`src/rtl/fcims_txn_ctrl.sv`:
```
// fcims_txn_ctrl
// Stock/till transaction controller. A request either takes items out of
// stock, which adds qty*uprice to the running total, or returns items to
// stock, which subtracts qty*uprice from the total. The price is formed by a
// 4-cycle shift-add multiplier. Any request that would wrap count or total is
// rejected with an error code. A rejected request leaves count and total as
// they were.
//
// Ports
//   clk          rising-edge clock for all state
//   reset        synchronous, active-high; clears all state and aborts work
//   load         loads count/total from load_ct/load_total (IDLE only)
//   load_ct      [3:0] initial stock count
//   load_total   [7:0] initial running total
//   req_valid    request present
//   req_ready    request can be accepted this cycle (IDLE and no load)
//   req_op       1 = take (stock down, total up), 0 = return
//   req_qty      [3:0] item quantity
//   req_uprice   [3:0] unit price
//   resp_valid   one-cycle pulse: result available
//   resp_err     [1:0] 00 ok, 01 stock underflow, 10 total underflow,
//                11 overflow
//   resp_price   [7:0] qty*uprice of the last completed request (held)
//   count        [3:0] registered stock count
//   total        [7:0] registered running total
//   empty        count == 0
//   busy         FSM not in IDLE
//
// Handshake: a request is accepted on a rising edge where req_valid and
// req_ready are both 1. The op, qty and uprice are captured on that edge and
// ignored afterwards. The response comes back as a single resp_valid pulse
// with no back-pressure, in the 6th cycle counted from the accept edge.
// A new request can be accepted every 7 cycles.

module fcims_txn_ctrl (
    input  logic       clk,
    input  logic       reset,
    input  logic       load,
    input  logic [3:0] load_ct,
    input  logic [7:0] load_total,
    input  logic       req_valid,
    output logic       req_ready,
    input  logic       req_op,
    input  logic [3:0] req_qty,
    input  logic [3:0] req_uprice,
    output logic       resp_valid,
    output logic [1:0] resp_err,
    output logic [7:0] resp_price,
    output logic [3:0] count,
    output logic [7:0] total,
    output logic       empty,
    output logic       busy
);

    typedef enum logic [1:0] {
        S_IDLE  = 2'd0,
        S_MUL   = 2'd1,
        S_CHECK = 2'd2,
        S_RESP  = 2'd3
    } state_t;

    state_t     r_state;
    logic       r_op;
    logic [3:0] r_qty;       // unshifted copy of qty for the check/update
    logic [3:0] r_mplier;    // qty, consumed LSB first
    logic [7:0] r_mcand;     // uprice, shifted left once per MUL cycle
    logic [7:0] r_prod;
    logic [1:0] r_mul_cnt;
    logic [3:0] r_count;
    logic [7:0] r_total;
    logic       r_resp_valid;
    logic [1:0] r_resp_err;
    logic [7:0] r_resp_price;

    logic       w_accept;
    logic [7:0] w_prod_next;
    logic [8:0] w_sum_total;
    logic [4:0] w_sum_count;
    logic [1:0] w_err;

    assign req_ready  = (r_state == S_IDLE) && !load;
    assign w_accept   = req_valid && req_ready;
    assign busy       = (r_state != S_IDLE);
    assign empty      = (r_count == 4'd0);
    assign count      = r_count;
    assign total      = r_total;
    assign resp_valid = r_resp_valid;
    assign resp_err   = r_resp_err;
    assign resp_price = r_resp_price;

    // The largest product is 15*15 = 225, so the 8-bit accumulator never
    // overflows.
    assign w_prod_next = r_prod + (r_mplier[0] ? r_mcand : 8'd0);

    // The sums are one bit wider than the operands. The top bit then flags a
    // result that would not fit in the register.
    assign w_sum_total = {1'b0, r_total} + {1'b0, r_prod};
    assign w_sum_count = {1'b0, r_count} + {1'b0, r_qty};

    // Error priority: for a take, a stock underflow is reported before a
    // total overflow. For a return, a count overflow is reported before a
    // total underflow.
    always_comb begin
        w_err = 2'b00;
        if (r_op) begin
            if (r_qty > r_count) begin
                w_err = 2'b01;
            end else if (w_sum_total[8]) begin
                w_err = 2'b11;
            end
        end else begin
            if (w_sum_count[4]) begin
                w_err = 2'b11;
            end else if (r_prod > r_total) begin
                w_err = 2'b10;
            end
        end
    end

    always_ff @(posedge clk) begin
        if (reset) begin
            r_state      <= S_IDLE;
            r_op         <= 1'b0;
            r_qty        <= 4'd0;
            r_mplier     <= 4'd0;
            r_mcand      <= 8'd0;
            r_prod       <= 8'd0;
            r_mul_cnt    <= 2'd0;
            r_count      <= 4'd0;
            r_total      <= 8'd0;
            r_resp_valid <= 1'b0;
            r_resp_err   <= 2'b00;
            r_resp_price <= 8'd0;
        end else begin
            r_resp_valid <= 1'b0;
            case (r_state)
                S_IDLE: begin
                    if (load) begin
                        r_count <= load_ct;
                        r_total <= load_total;
                    end else if (w_accept) begin
                        r_op      <= req_op;
                        r_qty     <= req_qty;
                        r_mplier  <= req_qty;
                        r_mcand   <= {4'd0, req_uprice};
                        r_prod    <= 8'd0;
                        r_mul_cnt <= 2'd0;
                        r_state   <= S_MUL;
                    end
                end
                S_MUL: begin
                    r_prod    <= w_prod_next;
                    r_mcand   <= {r_mcand[6:0], 1'b0};
                    r_mplier  <= {1'b0, r_mplier[3:1]};
                    r_mul_cnt <= r_mul_cnt + 2'd1;
                    if (r_mul_cnt == 2'd3) begin
                        r_state <= S_CHECK;
                    end
                end
                S_CHECK: begin
                    r_resp_valid <= 1'b1;
                    r_resp_err   <= w_err;
                    r_resp_price <= r_prod;
                    if (w_err == 2'b00) begin
                        if (r_op) begin
                            r_count <= r_count - r_qty;
                            r_total <= w_sum_total[7:0];
                        end else begin
                            r_count <= w_sum_count[3:0];
                            r_total <= r_total - r_prod;
                        end
                    end
                    r_state <= S_RESP;
                end
                S_RESP: begin
                    r_state <= S_IDLE;
                end
                default: begin
                    r_state <= S_IDLE;
                end
            endcase
        end
    end

endmodule

```
`config.mk`:
```
export PLATFORM = asap7
export DESIGN_NAME = fcims_txn_ctrl
export DESIGN_NICKNAME = d
export VERILOG_FILES = /design/src/rtl/fcims_txn_ctrl.sv
export SDC_FILE = /design/constraint.sdc
export NUM_CORES = 1
export LEC_CHECK = 0
export BUFFER_PORTS_ARGS = -buffer_cell BUFx2_ASAP7_75t_R
export CAP_MARGIN = 20
export CORE_ASPECT_RATIO = 1.25
export CORE_MARGIN = 1
export CORE_UTILIZATION = 59
export CORNER = WC
export CTS_CLUSTER_SIZE = 16
export DETAILED_ROUTE_END_ITERATION = 8
export PLACE_DENSITY = 0.94
export SETUP_SLACK_MARGIN = 15.0
export SLEW_MARGIN = 20
export SYNTH_ARGS = -nofsm -noshare
export SYNTH_HDL_FRONTEND = slang
export SYNTH_SLANG_ARGS = --single-unit
```
`constraint.sdc`:
```
# times in ps, capacitances in fF
create_clock -name clk -period 700 [get_ports clk]
set_clock_uncertainty 20 [all_clocks]
set_input_delay 35 -clock clk [delete_from_list [all_inputs] [get_ports clk]]
set_output_delay 35 -clock clk [all_outputs]
set_load 2 [all_outputs]
```
**After elaboration in Yosys (flattened, before gate mapping)**

Cells that the tools add are included.

- Memories: 0
- Register bits: 52
- Input port bits: 25
- Bits in read-only memories: 0
- Latch bits: 0
- RAM bits: 0
- Word-level logic and storage cells: 74

- Bitwise gates (word level): 1
- Shift operators: 0
- $lt $le $gt $ge: 2
- Reductions and logical operators: 13
- Multipliers: 0
- Mux-type cells: 31
- Div/mod/pow operators: 0
- Eq/ne operators: 9
- Add/subtract/negate cells: 6

Operator list:

| cell | count |
|---|---|
| 8-bit 2-to-1 mux | 8 |
| 8-bit case mux with 2 select lines | 3 |
| 2-bit 2-to-1 mux | 10 |
| 4-bit 2-to-1 mux | 5 |
| 4-bit case mux with 2 select lines | 2 |
| 3-bit AND reduction | 4 |
| 2-bit != test, second input constant | 5 |
| 8-bit by 8-bit adder with 9-bit output | 1 |
| 8-bit adder | 1 |
| 8-bit > comparator | 1 |
| 2-bit case mux with 4 select lines | 1 |
| 8-bit subtractor | 1 |
| 2-bit equality test, second input constant | 3 |
| 2-bit nonzero test | 3 |
| 4-bit by 4-bit adder with 5-bit output | 1 |
| 4-bit > comparator | 1 |
| 2-bit logical NOT | 2 |
| 4-bit logical NOT | 1 |
| 2-bit case mux with 2 select lines | 1 |
| 4-bit subtractor | 1 |
| 2-bit by 1-bit adder with 2-bit output, second input constant | 1 |
| 2-bit by 1-bit equality test with 1-bit output, second input constant | 1 |
| 1-bit logical AND | 2 |
| 1-bit logical NOT | 1 |
| other kinds (2) | 2 |

**Depth between registers and ports, before layout**

- Depth in word-level cells: 7
- Depth in mapped cells: 13

**Worst setup path after synthesis**

No wires, ideal clock.

- Path kind: register -> register
- Start point: reg r_total[2], in the netlist total[2]
- End point: reg r_count[2], in the netlist count[2]
- Stages on the path, launching flop included: 14
- Path slack: 47.1 ps
- Data arrival time: 606.0 ps
- Library setup time: 26.9 ps
- Path through: DFFHQNx1 INVx1 OA211x2 OR3x1 BUFx2 FAx1 AOI21x1 OA21x2 OA211x2 AOI21x1 BUFx6f OR2x2 OA211x2 BUFx6f

- Word-level cells in the longest chain between the ends: 7
- Elaborated cells between the ends (all ways): 10
- Classes of those cells: add/sub: 1; order compare: 1; eq/ne: 1; mux: 5; reduce/logical: 2

Ends and longest elaborated chain:

| element | line | source |
|---|---|---|
| start: declaration | 70 | `logic [7:0] r_total;` |
| start signal: assignment | 140 | `r_total <= load_total;` |
| start signal: assignment | 167 | `r_total <= w_sum_total[7:0];` |
| start signal: assignment | 170 | `r_total <= r_total - r_prod;` |
| 8-bit by 8-bit adder with 9-bit output or 8-bit > comparator (tied branches) | 97, 114 |  |
| 2-bit 2-to-1 mux (on tied branches) | 108, 114 |  |
| 2-bit 2-to-1 mux (on tied branches) | 106, 112 |  |
| 2-bit 2-to-1 mux (*) | 105 | `if (r_op) begin` |
| 2-bit logical NOT (*) | 164 | `if (w_err == 2'b00) begin` |
| 2-bit != test (no source line) (*) | -- |  |
| 3-bit AND reduction (no source line) (*) | -- |  |
| end signal: assignment | 139 | `r_count <= load_ct;` |
| end signal: assignment | 166 | `r_count <= r_count - r_qty;` |
| end signal: assignment | 169 | `r_count <= w_sum_count[3:0];` |
| end: declaration | 69 | `logic [3:0] r_count;` |

Every way passes the cells marked *; elsewhere a longest branch is shown, timed or not.
A chain may end at the register's enable or synchronous reset.

**Worst setup path in the final report**

- Start point: reg r_prod[1]
- End point: reg r_total[7], in the netlist total[7]

- Word-level cells in the longest chain between the ends: 7
- Elaborated cells between the ends (all ways): 14
- Classes of those cells: add/sub: 2; order compare: 1; eq/ne: 1; mux: 8; reduce/logical: 2

Ends and longest elaborated chain:

| element | line | source |
|---|---|---|
| start: declaration | 67 | `logic [7:0] r_prod;` |
| start signal: assignment | 152 | `r_prod <= w_prod_next;` |
| 8-bit by 8-bit adder with 9-bit output or 8-bit > comparator (tied branches) | 97, 114 |  |
| 2-bit 2-to-1 mux (on tied branches) | 108, 114 |  |
| 2-bit 2-to-1 mux (on tied branches) | 106, 112 |  |
| 2-bit 2-to-1 mux | 105 |  |
| 2-bit logical NOT | 164 |  |
| 2-bit != test (no source line) | -- |  |
| 3-bit AND reduction (no source line) | -- |  |

Parallel ways exist; a longest one is shown, timed or not. The select of a mux whose other input is x is not followed.

==> reports/qor.yml <==
timing:
  grt_setup_unrepaired: "false"
  fmax_ghz: 1.51
  worstMarginPinSlew_ps: 216
  slew_headroom_pct: 32.5
  min_period_ps: 663
  setup-violations-final: 0
  hold_violations: 0
  fin_crit_sh_pct: 94.7
  hold_slack_ps: 4.39
  drv_slew: 0
  fin_tns_setup_ps: 0
synth:
  syn_area_per_cell_sq_um: 0.125
  yosysWarnings: 1
  ys_types: 37
  ys_async_sr_fraction_pct: 0
  synth_nets: 447
  netlist_area_sq_um: 51.6
  seq_area_frac_synth_pct: 29.4
  syn_inst: 412
  synth-main-ff-cell: "DFFHQNx1"
  ys_ff_latch: 52
placed_design:
  hpwl_um: 763
  io_buffers: 50
  gp_congestion: 0.600
detailed_routing:
  drt_pass1_iterations: 4
  drcViolationCount: 0
  wl_m2_um: 324
  vias: 3723
  wl_per_cell_um: 1.95
  antenna_left: 0
  drtIter0Drc: 108
  wl_m3_um: 584
  via_per_inst: 6.92
  drt-total-wl_mm: 1.05
  dr_wl_m4_um: 110
clock_tree:
  clockRootBuffer: "BUFx2"
  ctsResizeCount: 0
  cts_buffers: 5
  htreeDepth: 2
  clk_pin_slew_worst_paths_ps: 74
  numClockSinks: 52
  insertion_delay_ps: 91
  cts_buffer_depth: 2
  cts_tree: "built"
setup_path:
  regToRegEndpoint: "total[7]"
  slowest_stage: "DFFHQNx1"
  worstPathMaxFanout: 5
  crit_start: "r_prod[1]"
  path_class: "register to register"
  startpoint_type: "register"
  max_stage_delay_ps: 125
  cp-end-kind: "register"
  worst_path_most_repeated_cell: "MAJx2"
  reg2regPathDepth: 11
  cp-endpoint: "total[7]"
  regToRegStartpoint: "r_prod[1]"
  cp.required_ps: 773
  crit_chain: "INVx1 > FAx1 > INVx1 > FAx1 > MAJx2 > MAJx2 > MAJx2 > OA211x2 > OR3x1 > AO31x2 > OA21x2"
  arrival_ps: 736
  reg2reg_slack_ps: 37
final_layout:
  nets: 496
  final_cell_mix: "BUFx2, DFFHQNx1, INVx1"
  seqCellArea_sq_um: 15.2
  multi_input_area_sq_um: 30.4
  area_delta_synth_final_pct: 10.9
  mostFrequentLayoutCell: "BUFx2"
  nFillCells: 380
  diodes: 0
  drive_gt1_share_pct: 48.1
power_and_ir_drop:
  switching_share_pct: 30.2
  p_int_mw: 0.108
  comb_power_share_pct: 26.7
  clkPwrFrac_pct: 23.3
  seqPwrFrac_pct: 50.0
  ir_worst_vdd_mv: 1.10
  switchingPower_mw: 0.0472
  power_density_nw_per_um2: 2720
  leakage_nw: 710
global_routing:
  gr-usage-all-layers_pct: 10.0
  grt_start_max_net_pins: 26
  grt_pass1_vias: 3633
  grt_first_pass_wirelength_mm: 1.68
  grt_overflow: 0
floorplan:
  ios: 51
  core_area_sq_um: 85.3
  die_y_um: 12.5
  start_util_pct: 60.5
  die_area_sq_um: 129
  die_w_um: 10.4
  rows: 38
run_status:
  status: "complete, no violations"
job:
  drv_cap: 0
min_path:
  hold_path.class: "primary input to register"
## state kept, by name, summed over array words and instances, names as in the netlist
| name | flops |
|---|---|
| resp_err | 2 |
| r_qty | 4 |
| r_mul_cnt | 2 |
| r_op | 1 |
| r_prod | 8 |
| total | 8 |
| r_mcand | 8 |
| resp_valid | 1 |
| r_mplier | 4 |
| count | 4 |
| resp_price | 8 |
| r_state | 2 |
## metrics by stage
stage          util (%)  power [mW]  instance area (sq um)  instances  setup WS [ps]
6_report           67.1       0.156                   57.3        538           36.8
5_1_grt            67.1       0.160                   57.3        538           21.0
4_1_cts            66.5       0.156                   56.7        533           29.3
3_5_place_dp       63.5       0.120                   54.2        501           41.7
3_3_place_gp       63.5       0.119                   54.2        501           57.4
2_1_floorplan         -       0.115                   51.6        412           47.1
## Yosys cell counts, types with 12 or more instances
cell	number	area share [%]
MAJx2	14	3.6
AO21x1	26	4.4
AND2x2	18	3.1
INVx1	45	3.8
OR2x2	15	2.5
OA211x2	33	7.5
NAND2x1	28	4.7
NOR2x1	16	2.7
BUFx3	12	2.0
OR3x1	12	2.0
DFFHQNx1	52	29
BUFx2	27	3.8
OA21x2	17	3.4
## how the worst min path moves through the flow
| stage | start | endpoint | slack [ps] | depth (start not counted) |
|---|---|---|---|---|
| after detailed placement | r_mcand[7] | r_mcand[7] | 58 | 1 |
| after global placement | r_mcand[7] | r_mcand[7] | 58 | 1 |
| final | load_total[6] | total[6] | 4 | 4 |
| after CTS | load_total[2] | total[2] | 1 | 5 |
| after floorplan | load_ct[1] | count[1] | 46 | 3 |
| after global routing | req_valid | r_op | 3 | 3 |
## area by class of cell
type / count / area share [%]
Clock buffer: 7 / 1.20
Clock inverter: 1 / 0.204
Inverter: 49 / 3.85
Multi-Input combinational cell: 266 / 53.1
Sequential cell: 52 / 26.5
Tap cell: 76 / 3.87
Timing Repair Buffer: 87 / 11.3
## kinds of logic after synthesis
family          Yosys count  share of synthesized area, %
compound gates          117                          26.7
buf+inv                  94                          11.8
xor+xnor                 20                          6.27
flops                    52                          29.4
fa+ha+maj                24                          7.51
simple gates            105                          18.4
## worst max-delay path, delay by kind of cell (launching register included)
family | cells | cell delay, ps
AO/OA/AOI/OAI | 3 | 121
flip-flops | 1 | 125
AND/OR/NAND/NOR | 1 | 51
buffers and inverters | 2 | 97
adder cells (fa/ha/maj) | 5 | 251
## per-layer routing
layer	global-route usage [%]	part of all wire (%)
M6	0	0
M3	23.6	56
M2	19.5	31
M7	0	0
M5	2.80	2.9
M4	2.38	10
## power groups by stage
| stage | clock (mW) | combinational, mW | sequential, mW |
|---|---|---|---|
| after detailed placement | 0 | 0.0390 | 0.0807 |
| after global placement | 0 | 0.0384 | 0.0806 |
| after floorplan | 0 | 0.0353 | 0.0795 |
| after global routing | 0.0380 | 0.0434 | 0.0783 |
| final | 0.0363 | 0.0416 | 0.0780 |
| after CTS | 0.0366 | 0.0411 | 0.0779 |
## what timing repair did
item | in CTS | in global routing
setup buffers | 0 | 1
hold buffers | 24 | 2
setup endpoints to repair | 0 | 1
hold endpoints to repair | 22 | 2
(Power assumes the default switching activity.)
